File: config.mk
export PLATFORM = ihp-sg13g2
export DESIGN_NAME = sad_compare
export DESIGN_NICKNAME = d
export VERILOG_FILES = /design/src/rtl/sad_compare.sv
export SDC_FILE = /design/constraint.sdc
export NUM_CORES = 1
export LEC_CHECK = 0
export CORE_ASPECT_RATIO = 0.7
export CORE_UTILIZATION = 40
export CTS_BUF_LIST = sg13g2_buf_2 sg13g2_buf_4 sg13g2_buf_8
export CTS_CLUSTER_DIAMETER = 80
export CTS_CLUSTER_SIZE = 5
export DETAILED_ROUTE_END_ITERATION = 10
export DONT_BUFFER_PORTS = 1
export HOLD_SLACK_MARGIN = 0.03
export PLACE_DENSITY = 0.63
export SLEW_MARGIN = 20
export SYNTH_ARGS = -nofsm -noshare
export SYNTH_HDL_FRONTEND = slang
export SYNTH_SLANG_ARGS = --single-unit
File: constraint.sdc
create_clock -name clk -period 3.5 [get_ports clk]
set_input_delay 0 -clock clk [delete_from_list [all_inputs] [get_ports clk]]
set_output_delay 0 -clock clk [all_outputs]
set_load 0.02 [all_outputs]
File: src/rtl/sad_compare.sv
// Block sum-of-absolute-differences engine.
// Streams one BLKxBLK block of the previous frame through a request/response
// port, pairs each returned word with the matching current-block RAM word,
// accumulates |cur - prev|, writes signed residuals and compares the total
// against a running best. Optional early termination stops requesting as soon
// as the partial sum can no longer win, then drains in-flight responses.
module sad_compare #(
  parameter int PIX_W = 8,
  parameter int BLK   = 16,
  parameter int PPW   = 2,
  parameter int ACC_W = 18
) (
  input  logic                              clk,
  input  logic                              reset_n,
  input  logic                              en,
  output logic                              rdy,
  input  logic                              early_term,
  input  logic [ACC_W-1:0]                  oldaccum,
  output logic [$clog2(BLK*BLK/PPW)-1:0]    baddr,
  input  logic [PPW*PIX_W-1:0]              bq,
  output logic                              mreq,
  output logic [$clog2(BLK)-1:0]            mx,
  output logic [$clog2(BLK)-1:0]            my,
  input  logic                              mwait,
  input  logic                              mvalid,
  input  logic [PPW*PIX_W-1:0]              mq,
  output logic [$clog2(BLK*BLK/PPW)-1:0]    waddr,
  output logic [PPW*(PIX_W+1)-1:0]          wdata,
  output logic                              wren,
  output logic [ACC_W-1:0]                  accum,
  output logic                              valid,
  output logic                              better,
  output logic                              aborted
);

  localparam int NW  = BLK * BLK / PPW;
  localparam int AW  = $clog2(NW);
  localparam int OW  = $clog2(BLK);
  localparam int CW  = AW + 1;
  localparam int DW  = PIX_W + 1;
  localparam int unsigned WPR = BLK / PPW;

  typedef enum logic [1:0] {IDLE, RUN, DRAIN, DONE} state_t;

  state_t                 state_reg;
  logic                   et_reg;
  logic [ACC_W-1:0]       old_reg;
  logic [ACC_W-1:0]       accum_reg;
  logic [CW-1:0]          req_cnt_reg;
  logic [CW-1:0]          rsp_cnt_reg;
  logic [CW-1:0]          outst_reg;
  logic                   aborted_reg;
  logic                   better_reg;
  logic                   valid_reg;
  logic                   wren_reg;
  logic [AW-1:0]          waddr_reg;
  logic [PPW*DW-1:0]      wdata_reg;

  logic [DW-1:0]          diff_lane [PPW];
  logic [DW-1:0]          abs_lane  [PPW];
  logic [PPW*DW-1:0]      diff_word;
  logic [ACC_W-1:0]       sad_sum;
  logic [ACC_W-1:0]       accum_next;
  logic [CW-1:0]          outst_next;
  logic                   accept;
  logic                   last_word;
  logic [AW-1:0]          req_idx;

  // Per-lane signed difference and magnitude; lane 0 sits in the LSBs.
  generate
    for (genvar gi = 0; gi < PPW; gi++) begin : g_lane
      logic [PIX_W-1:0] b_pix;
      logic [PIX_W-1:0] m_pix;
      assign b_pix = bq[gi*PIX_W +: PIX_W];
      assign m_pix = mq[gi*PIX_W +: PIX_W];
      assign diff_lane[gi] = {1'b0, b_pix} - {1'b0, m_pix};
      assign abs_lane[gi]  = diff_lane[gi][PIX_W] ? (~diff_lane[gi] + DW'(1)) : diff_lane[gi];
      assign diff_word[gi*DW +: DW] = diff_lane[gi];
    end
  endgenerate

  // Sum of absolute differences across all lanes of the current word.
  always_comb begin
    sad_sum = '0;
    for (int i = 0; i < PPW; i++) begin
      sad_sum = sad_sum + ACC_W'(abs_lane[i]);
    end
  end

  assign accum_next = accum_reg + sad_sum;
  assign mreq       = (state_reg == RUN) && (req_cnt_reg < CW'(NW));
  assign accept     = mreq && !mwait;
  assign outst_next = outst_reg + CW'(accept) - CW'(mvalid);
  assign last_word  = (rsp_cnt_reg == CW'(NW - 1));
  assign req_idx    = req_cnt_reg[AW-1:0];

  // Request coordinates follow raster order of words within the block.
  assign mx = OW'((32'(req_idx) % WPR) * PPW);
  assign my = OW'(32'(req_idx) / WPR);

  // Look one word ahead when a response lands so the registered RAM read
  // returns the current-block word that pairs with the next response.
  assign baddr = (state_reg == RUN) ? (rsp_cnt_reg[AW-1:0] + AW'(mvalid)) : '0;

  assign rdy     = (state_reg == IDLE);
  assign accum   = accum_reg;
  assign better  = better_reg;
  assign aborted = aborted_reg;
  assign valid   = valid_reg;
  assign wren    = wren_reg;
  assign waddr   = waddr_reg;
  assign wdata   = wdata_reg;

  // Control FSM with accumulator, counters and registered outputs.
  always_ff @(posedge clk or negedge reset_n) begin
    if (!reset_n) begin
      state_reg   <= IDLE;
      et_reg      <= 1'b0;
      old_reg     <= '0;
      accum_reg   <= '0;
      req_cnt_reg <= '0;
      rsp_cnt_reg <= '0;
      outst_reg   <= '0;
      aborted_reg <= 1'b0;
      better_reg  <= 1'b0;
      valid_reg   <= 1'b0;
      wren_reg    <= 1'b0;
      waddr_reg   <= '0;
      wdata_reg   <= '0;
    end else begin
      wren_reg  <= 1'b0;
      valid_reg <= 1'b0;
      case (state_reg)
        IDLE: begin
          if (en) begin
            state_reg   <= RUN;
            et_reg      <= early_term;
            old_reg     <= oldaccum;
            accum_reg   <= '0;
            req_cnt_reg <= '0;
            rsp_cnt_reg <= '0;
            outst_reg   <= '0;
            aborted_reg <= 1'b0;
            better_reg  <= 1'b0;
          end
        end
        RUN: begin
          outst_reg <= outst_next;
          if (accept) begin
            req_cnt_reg <= req_cnt_reg + CW'(1);
          end
          if (mvalid) begin
            accum_reg   <= accum_next;
            rsp_cnt_reg <= rsp_cnt_reg + CW'(1);
            wren_reg    <= 1'b1;
            waddr_reg   <= rsp_cnt_reg[AW-1:0];
            wdata_reg   <= diff_word;
            if (last_word) begin
              state_reg  <= DONE;
              valid_reg  <= 1'b1;
              better_reg <= (accum_next < old_reg);
            end else if (et_reg && (accum_next >= old_reg)) begin
              state_reg   <= DRAIN;
              aborted_reg <= 1'b1;
            end
          end
        end
        DRAIN: begin
          outst_reg <= outst_next;
          if (mvalid) begin
            rsp_cnt_reg <= rsp_cnt_reg + CW'(1);
          end
          if (outst_next == '0) begin
            state_reg <= DONE;
            valid_reg <= 1'b1;
          end
        end
        default: begin
          state_reg <= IDLE;
        end
      endcase
    end
  end

endmodule

---- After elaboration in Yosys (flattened, before gate mapping) ----
Index checks and enable logic that the tools add are counted.
storage, ports and cells
  output and inout port bits .............. 64
  bits in registers ....................... 92
  word-level logic and storage cells ...... 91
  bits of input ports ..................... 56
operators by class
  order comparisons ....................... 3
  muxes and demuxes ....................... 32
  equal/unequal tests ..................... 12
  $add $sub $neg .......................... 11
  bitwise gates (word level) .............. 2
  reductions and logical operators ........ 18
operator list
  operator                                             number
  one-hot mux 8 bit (2 select lines)                   3
  two-way mux 18 bit                                   2
  one-hot mux 18 bit (2 select lines)                  1
  two-way mux 8 bit                                    3
  adder 18 x 10 -> 18 bit                              1
  adder 9 x 1 -> 9 bit, second input constant          2
  >= comparator 18 bit                                 1
  less-than comparator 18 bit                          1
  two-way mux 9 bit                                    2
  inverter 9 bit                                       2
  subtractor 8 x 8 -> 9 bit                            2
  adder 8 x 1 -> 8 bit, second input constant          2
  inequality test 2 bit, second input constant         6
  two-way mux 1 bit                                    11
  adder 9 x 9 -> 10 bit                                1
  two-way mux 2 bit                                    5
  AND reduction 3 bit                                  3
  adder 8 x 1 -> 8 bit                                 1
  equality test 8 x 7 -> 1 bit, second input constant  1
  zero test 8 bit                                      1
  less-than comparator 8 bit, second input constant    1
  AND reduction 4 bit                                  2
  subtractor 8 x 1 -> 8 bit                            1
  adder 7 x 1 -> 7 bit                                 1
  14 further kinds                                     22

---- Longest topological paths before layout ----
Gate-level depths: netlist of run 1.
  depth after elaboration ................. 12
  gate-level depth with buffers ........... 24
  depth with buffers taken out ............ 18

---- Least setup slack after synthesis of run 1 ----
Ideal clock, no wire load.
  kind .................................... input-to-reg
  from .................................... input bq[8]
  to ...................................... register state_reg[0]
  path buffers ............................ 4
  cell stages on the path ................. 22
  data arrival time ....................... 2.809 ns
  required time ........................... 3.381 ns
  library setup time ...................... 0.119 ns
  path slack .............................. 0.572 ns
  cells stage by stage .................... buf_4 > nand2b_2 > a221oi_1 > buf_4 > nor2_2 > a221oi_1 > nand4_1 > buf_4 > and4_1 > nor4_2 > xor2_1 > nor2b_1 > nor3_2 > buf_8 > nand3_1 > a21oi_2 > mux2_2 > and4_1 > o21ai_1 > o21ai_1 > nand3_1 > a21o_1
between the ends
  cells in the longest elaborated chain, start to end .. 10
RTL lines
  element                                              RTL line  RTL
  from (decl)                                          20        input logic [PPW*PIX_W-1:0] bq,
  subtractor 8 x 8 -> 9 bit (*)                        76        assign diff_lane[gi] = {1'b0, b_pix} - {1'b0, m_pix};
  inverter 9 bit                                       77        assign abs_lane[gi] = diff_lane[gi][PIX_W] ? (~diff_lane[gi] + DW'(1)) : diff_lane[gi];
  adder 9 x 1 -> 9 bit                                 77
  two-way mux 9 bit (*)                                77
  adder 9 x 9 -> 10 bit (*)                            86        sad_sum = sad_sum + ACC_W'(abs_lane[i]);
  adder 18 x 10 -> 18 bit (*)                          90        assign accum_next = accum_reg + sad_sum;
  >= comparator 18 bit (*)                             162       end else if (et_reg && (accum_next >= old_reg)) begin
  logical AND 1 bit (*)                                162
  inequality test 3 x 2 -> 1 bit (no source line) (*)  --
  AND reduction 4 bit (no source line) (*)             --
  to (signal assigned)                                 159       state_reg <= DONE;
  to (signal assigned)                                 163       state_reg <= DRAIN;
  to (signal assigned)                                 174       state_reg <= DONE;
  to (decl)                                            45        state_t state_reg;
Mark *: on every way between the ends. The rest lies on a longest branch, timed or not.
A chain may end at the register's enable or synchronous reset.

---- Worst setup path after layout of run 1 ----
Ends and elaborated chain as after synthesis.

==> metrics.md, run 1 <==
| Metric | Value |
|---|---|
| Outcome | `complete, but fails checks` |
| Failing checks | `fanout limit` |
| Hold_ws | `0.0460 ns` |
| FMAX | `305 MHz` |
| CTS root buffer | `buf_8` |
| # H-tree levels | `4` |
| Pre-CTS WS | `0.0347 ns` |
| Register area share after synthesis | `29.7%` |
| Ports | `120` |
| Initial antenna violation count | `0` |
| Power Density | `341 nW/µm²` |
| Arrival time worst endpoint | `3.40 ns` |
| Most used DFF post-synth | `dfrbpq_1` |
| Synth warnings | `1` |
| Startpoint class of the critical path | `input port` |
| VDD IR max | `0.0121 V` |
| Min-delay worst type | `input port to flop` |
| Initial Util | `41.2%` |
| Cell Chain, Critical Path | `nand2b_2 -> a221oi_1 -> nor2_2 -> a221oi_1 -> nand4_1 -> and4_1 -> nor4_2 -> xor2_1 -> a21oi_2 -> nor3_2 -> nand4_1 -> a22oi_1 -> or3_1 -> and4_1 -> o21ai_1 -> o21ai_1 -> nand3_1 -> a21o_1` |
| Max stage delay on crit path | `0.30 ns` |
| Top Family by Delay on Critical Path | `simple AND/OR/NAND/NOR gates` |
| Die area | `53000 µm²` |
| WS Path Type | `input port to flop` |
| PortBufs | `0` |
| Max cap viols | `0` |
| Fillers | `2344` |
| Vias in the first global route | `8289` |
| Most frequent cells in the layout | `o21ai_1, nand2_1, dfrbpq_1, buf_1, nor2_1` |
| Commonest non-fill, non-tap cell in the layout | `o21ai_1` |
| Post-route minimum period | `3.28 ns` |
| Clock transition at the registers of the reported paths | `0.03 ns` |
| Worst-margin pin slew | `0.372 ns` |
| Vias/cell | `6.74` |
| Synth Area per Inst | `12.9 µm²` |
| Worst EP required | `3.62 ns` |
| CTS buffer count | `17` |
| Layout Cells excl Fill | `1214` |
| Hold Vio Cnt, Final | `0` |
| Die H | `198 µm` |
| Worst Path Buf+Inv | `0` |
| Via count | `8185` |
| GRT Total Usage | `8.56%` |
| Post-DP HPWL | `27300 µm` |
| Fraction of layout cells with a size suffix above 1 | `3.62%` |
| CTS tree | `built` |
| Routed len/inst | `28.9 µm` |
| Final Util | `42.7%` |
| Worst-path fanout max | `8` |
| Slowest cell on crit path | `nand4_1` |
| Placed inst area | `14700 µm²` |
| First-pass GRT wire length | `53800 µm` |
| Ant. Diodes | `0` |
| GPL Wtd Cong | `0.538` |
| P&R area growth vs syn | `3.88%` |
| # rows | `42` |
| Total Routed Length | `35100 µm` |
| Flops & latches, synth | `92` |
| Dpl cells | `1142` |
| Final Cell Area | `15800 µm²` |
| Final setup violation count | `0` |
| Post-route DRC violation count | `0` |
| Worst setup EP type | `flop` |
| Post-synthesis cell area | `15200 µm²` |
| First-pass DRT Iterations | `5` |
| Syn Nets | `1232` |
| Worst-Skew Late Latency | `0.24 ns` |
| Final period utilization | `93.7%` |
| Largest net degree at the start of global routing | `93` |
| Core area | `36900 µm²` |
| Well-Tap Cells | `0` |
| Nets@finish | `1268` |
| Clock tree buffer depth | `2` |
| Max-fanout violation count | `1` |
| Final slew viol count | `0` |
| Gate Count Post-Synth | `1176` |
| Antenna viol nets, final | `0` |
| Clk sinks | `92` |
| Skew final | `0.00623 ns` |
| Leakage | `1380 nW` |
| Post-synth cell types | `38` |
| Final worst slack | `0.220 ns` |
| Congestion Overflow GR | `0` |
| DR iter-0 viols | `401` |
| Slew margin rel. | `85.2%` |
| DIE WIDTH | `268 µm` |
Yosys cell counts (all sizes together), types with 27 or more instances:
library cell / count / share of area, %
a21oi: 81 / 5.0
a221oi: 35 / 3.3
and2: 33 / 2.0
buf: 106 / 6.6
dfrbpq: 92 / 30
inv: 59 / 2.1
mux2: 27 / 3.3
nand2: 123 / 5.9
nand2b: 36 / 2.3
nand3: 53 / 3.2
nand4: 27 / 1.9
nor2: 87 / 4.2
nor2b: 34 / 2.0
nor3: 38 / 2.4
nor4: 30 / 2.4
o21ai: 134 / 8.0
xnor2: 46 / 4.4
xor2: 32 / 3.1
power by group:
group	internal, W	total, W	switching (W)
clock	0.000357	0.000644	0.000286
sequential	0.00196	0.00234	0.000382
combinational	0.000981	0.00240	0.00142
timing repair:
item | 4_1_cts | 5_1_grt
setup buffers | 0 | 10
gates resized for setup | 0 | 2
hold buffers | 26 | 0
hold endpoints to repair | 123 | 0
setup endpoints to repair | 0 | 2
worst register-to-register path, delay by kind of cell, from the launching register on:
kind / cells / stage delay, ns
AO/OA/AOI/OAI: 6 / 0.93
buffers and inverters: 3 / 0.42
flip-flops: 1 / 0.35
AND/OR/NAND/NOR: 8 / 1.10
logic make-up after synthesis:
family / Yosys count / synth area share, %
AOI/OAI and AO/OA: 294 / 19.8
xor gates and xnor gates: 78 / 7.46
buffers and inverters: 165 / 8.70
DFF: 92 / 29.7
muxes: 27 / 3.25
other: 1 / 0.0478
and+or+nand+nor: 519 / 31.1
per-layer routing:
metal,vias up,track usage (%),wire length [µm]
Metal1,4230,-,-
Metal2,3796,18.3,16000
Metal3,149,16.1,18500
Metal5,-,0,56
Metal4,10,0,567
metrics by stage:
stage	TNS, ns	power [W]
2_1_floorplan	0	0.00425
3_3_place_gp	0	0.00466
3_5_place_dp	0	0.00468
4_1_cts	0	0.00539
5_1_grt	-0.0159	0.00577
6_report	0	0.00538
layout make-up:
type	instances	area [µm²]	share of cell area, %
Multi-Input combinational cell	918	9360	59.3
Clock buffer	17	401	2.54
Inverter	59	321	2.04
Clock inverter	4	21.8	0.138
Tie cell	1	7.26	0.0460
Timing Repair Buffer	123	1150	7.31
Sequential cell	92	4510	28.6
final timing paths:
path	start	end	slack, ns	depth (start not counted)
hold / removal	mvalid	outst_reg[1]$_DFFE_PN0P_	0.05	4
setup / recovery	bq[8]	state_reg[0]$_DFFE_PN0P_	0.22	18
max in group asynchronous	reset_n	old_reg[15]$_DFFE_PN0P_	2.31	4
min in group asynchronous	reset_n	old_reg[3]$_DFFE_PN0P_	0.51	2
hold reg to reg	accum[15]$_DFFE_PN0P_	accum[15]$_DFFE_PN0P_	0.30	1
setup reg to reg	accum[4]$_DFFE_PN0P_	state_reg[0]$_DFFE_PN0P_	0.56	17
Power figures use the tool's default switching activity.
==> run 2, diff against run 1 <==
ABC_AREA = 1   (was not set)
CORE_UTILIZATION = 60   (was 40)
PLACE_DENSITY = 0.86   (was 0.63)
==> run 2 against run 1 <==
Against the previous run: the flow still finishes with violations (fanout limit); sequential share of layout area rose by 10 points; final cell count fell by 31%; register-to-register slack improved by 0.10 ns; setup slack barely moved; worst hold slack improved by 0.0021 ns; power fell by 10%; clock skew fell by 0.0025 ns; synthesized cell count fell by 35%; clock power fell by 3.6%; combinational power fell by 20%; fmax barely moved.
==> metrics.md, run 2 <==
| Metric | Value |
|---|---|
| Outcome | `complete, but fails checks (unchanged)` |
| Failing checks | `fanout limit (unchanged)` |
| Pre-CTS WS | `-0.0439 ns (was 0.0347 ns)` |
| Antenna viol nets, final | `0 (unchanged)` |
| Final worst slack | `0.220 ns (about the same)` |
| Synth top area share | `42.3% (was 29.7%)` |
| Final slew viol count | `0 (unchanged)` |
| Arrival time worst endpoint | `3.39 ns (was 3.40 ns)` |
| CP dominant cell by count | `nand2_2` |
| First-pass DRT Iterations | `5 (unchanged)` |
| DIE WIDTH | `194 µm (was 268 µm)` |
| # rows | `29 (was 42)` |
| Worst EP required | `3.61 ns (was 3.62 ns)` |
| Vias in the first global route | `5049 (was 8289)` |
| # H-tree levels | `4 (unchanged)` |
| Initial antenna violation count | `0 (unchanged)` |
| Register area share after synthesis | `42.3% (was 29.7%)` |
| Cell taking the most area after synthesis | `dfrbpq_1 (unchanged)` |
| Leakage | `428 nW (was 1380 nW)` |
| Max-fanout violation count | `1 (unchanged)` |
| CTS root buffer | `buf_8 (unchanged)` |
| Power Density | `414 nW/µm² (was 341 nW/µm²)` |
| PortBufs | `0 (unchanged)` |
| Skew final | `0.00371 ns (was 0.00623 ns)` |
| Core area | `17400 µm² (was 36900 µm²)` |
| Min-delay worst type | `input port to flop (unchanged)` |
| Area contributors post-synth | `dfrbpq_1, nand2_1, xnor2_1, nor2_1, inv_1 (was dfrbpq_1, o21ai_1, nand2_1, a21oi_1, xnor2_1)` |
| Worst setup EP type | `flop (unchanged)` |
| FMAX | `305 MHz (about the same)` |
| Initial Util | `61.2% (was 41.2%)` |
| Slowest cell on crit path | `xor2_1 (was nand4_1)` |
| Synth Area per Inst | `13.9 µm² (was 12.9 µm²)` |
| Final Util | `67.2% (was 42.7%)` |
| First-pass GRT wire length | `33100 µm (was 53800 µm)` |
| Largest net degree at the start of global routing | `93 (unchanged)` |
| Worst-margin pin slew | `0.436 ns (was 0.372 ns)` |
| Max cap viols | `0 (unchanged)` |
| Most numerous cell in the Yosys netlist | `nand2_1 (was o21ai_1)` |
| Startpoint class of the critical path | `input port (unchanged)` |
| Most frequent cells in the layout | `nand2_1, dfrbpq_1, inv_1 (was o21ai_1, nand2_1, dfrbpq_1, buf_1, nor2_1)` |
| Clk sinks | `92 (unchanged)` |
| Nets@finish | `894 (was 1268)` |
| Die area | `28500 µm² (was 53000 µm²)` |
| Total Routed Length | `22100 µm (was 35100 µm)` |
| Ant. Diodes | `0 (unchanged)` |
| Max stage delay on crit path | `0.18 ns (was 0.30 ns)` |
| P&R area growth vs syn | `9.81% (was 3.88%)` |
| Congestion Overflow GR | `0 (unchanged)` |
| Post-route DRC violation count | `0 (unchanged)` |
| Die H | `146 µm (was 198 µm)` |
| Most used DFF post-synth | `dfrbpq_1 (unchanged)` |
| Final period utilization | `93.7% (about the same)` |
| Hold Vio Cnt, Final | `0 (unchanged)` |
| Syn Nets | `823 (was 1232)` |
| Ports | `120 (unchanged)` |
| Post-synth cell types | `28 (was 38)` |
| Synth warnings | `1 (unchanged)` |
| Top post-synthesis cells by count | `nand2_1, dfrbpq_1, nor2_1 (was o21ai_1, nand2_1, dfrbpq_1)` |
| CTS tree | `built (unchanged)` |
| DR iter-0 viols | `341 (was 401)` |
| GRT Total Usage | `9.94% (was 8.56%)` |
| Post-DP HPWL | `16500 µm (was 27300 µm)` |
| Worst-Skew Late Latency | `0.23 ns (was 0.24 ns)` |
| Slew margin rel. | `82.6% (was 85.2%)` |
| Post-synthesis cell area | `10700 µm² (was 15200 µm²)` |
| Commonest non-fill, non-tap cell in the layout | `nand2_1 (was o21ai_1)` |
| Post-route minimum period | `3.28 ns (about the same)` |
| Gate Count Post-Synth | `767 (was 1176)` |
| Worst-path fanout max | `6 (was 8)` |
| Routed len/inst | `26.3 µm (was 28.9 µm)` |
| CTS buffer count | `17 (unchanged)` |
| Flops & latches, synth | `92 (unchanged)` |
| Final setup violation count | `0 (unchanged)` |
| VDD IR max | `0.00343 V (was 0.0121 V)` |
| Well-Tap Cells | `0 (unchanged)` |
| GPL Wtd Cong | `0.511 (was 0.538)` |
| Fraction of layout cells with a size suffix above 1 | `8.57% (was 3.62%)` |
| Clock transition at the registers of the reported paths | `0.03 ns (about the same)` |
| WS Path Type | `input port to flop (unchanged)` |
| Vias/cell | `6.18 (was 6.74)` |
| Clock tree buffer depth | `2 (unchanged)` |
| Via count | `5194 (was 8185)` |
-- run 2: cell families after synthesis --
group	count (synthesis)	synth area share [%]
multiplexers	20	3.41
AO/OA/AOI/OAI	97	8.35
XOR/XNOR	81	11.0
other	1	0.0681
AND/OR/NAND/NOR	363	28.6
buffers and inverters	113	6.27
flip-flops	92	42.3
-- run 2: worst max-delay path: cells and delay by family --
kind | cells | cell delay (ns)
compound gates | 2 | 0.19
buf+inv | 3 | 0.19
simple gates | 35 | 2.34
xor+xnor | 4 | 0.65
-- run 2: final timing paths --
| check | from | endpoint | slack (ns) | cells past startpoint |
|---|---|---|---|---|
| setup / recovery | mq[9] | state_reg[0]$_DFFE_PN0P_ | 0.22 | 44 |
| hold / removal | en | outst_reg[6]$_DFFE_PN0P_ | 0.05 | 3 |
| setup reg to reg | accum[0]$_DFFE_PN0P_ | state_reg[0]$_DFFE_PN0P_ | 0.66 | 32 |
| hold reg to reg | outst_reg[7]$_DFFE_PN0P_ | outst_reg[7]$_DFFE_PN0P_ | 0.30 | 2 |
| max in group asynchronous | reset_n | outst_reg[2]$_DFFE_PN0P_ | 2.02 | 6 |
| min in group asynchronous | reset_n | old_reg[12]$_DFFE_PN0P_ | 0.64 | 3 |
-- run 2: timing repair --
action	in CTS	in global routing
setup buffers	0	19
endpoints found under the setup margin	0	4
gates resized for setup	0	3
hold endpoints to repair	117	0
hold buffers	25	0
-- run 2: area by class of cell --
type	count	area [µm²]
Sequential cell	92	4510
Inverter	89	494
Tie cell	1	7.26
Multi-Input combinational cell	561	5480
Clock buffer	17	401
Fill cell	854	5720
Clock inverter	4	21.8
Timing Repair Buffer	76	787
-- run 2: metrics by stage --
stage	std cells	hold WS, ns	total power [W]	instance area [µm²]	setup TNS [ns]
detailed placement	760	0.106	0.00412	10600	-0.0517
CTS	806	0.0333	0.00479	11400	0
finish	840	0.0482	0.00484	11700	0
floorplan	767	0.0970	0.00370	10700	0
global route	840	0.0417	0.00515	11700	-0.0624
global placement	760	0.106	0.00401	10600	0
-- run 2: report_power, final --
part / internal (W) / switching (W) / total [W]
Clock: 0.000357 / 0.000263 / 0.000621
Sequential: 0.00197 / 0.000328 / 0.00230
Combinational: 0.000774 / 0.00115 / 0.00192
Total: 0.00310 / 0.00174 / 0.00484
-- run 2: per-layer routing --
layer	GRT usage [%]	up-vias	routed length, µm
Metal5	0	-	0
Metal4	0.170	0	735
Metal3	16.3	164	9930
Metal2	24.0	2392	11400
Metal1	-	2638	-
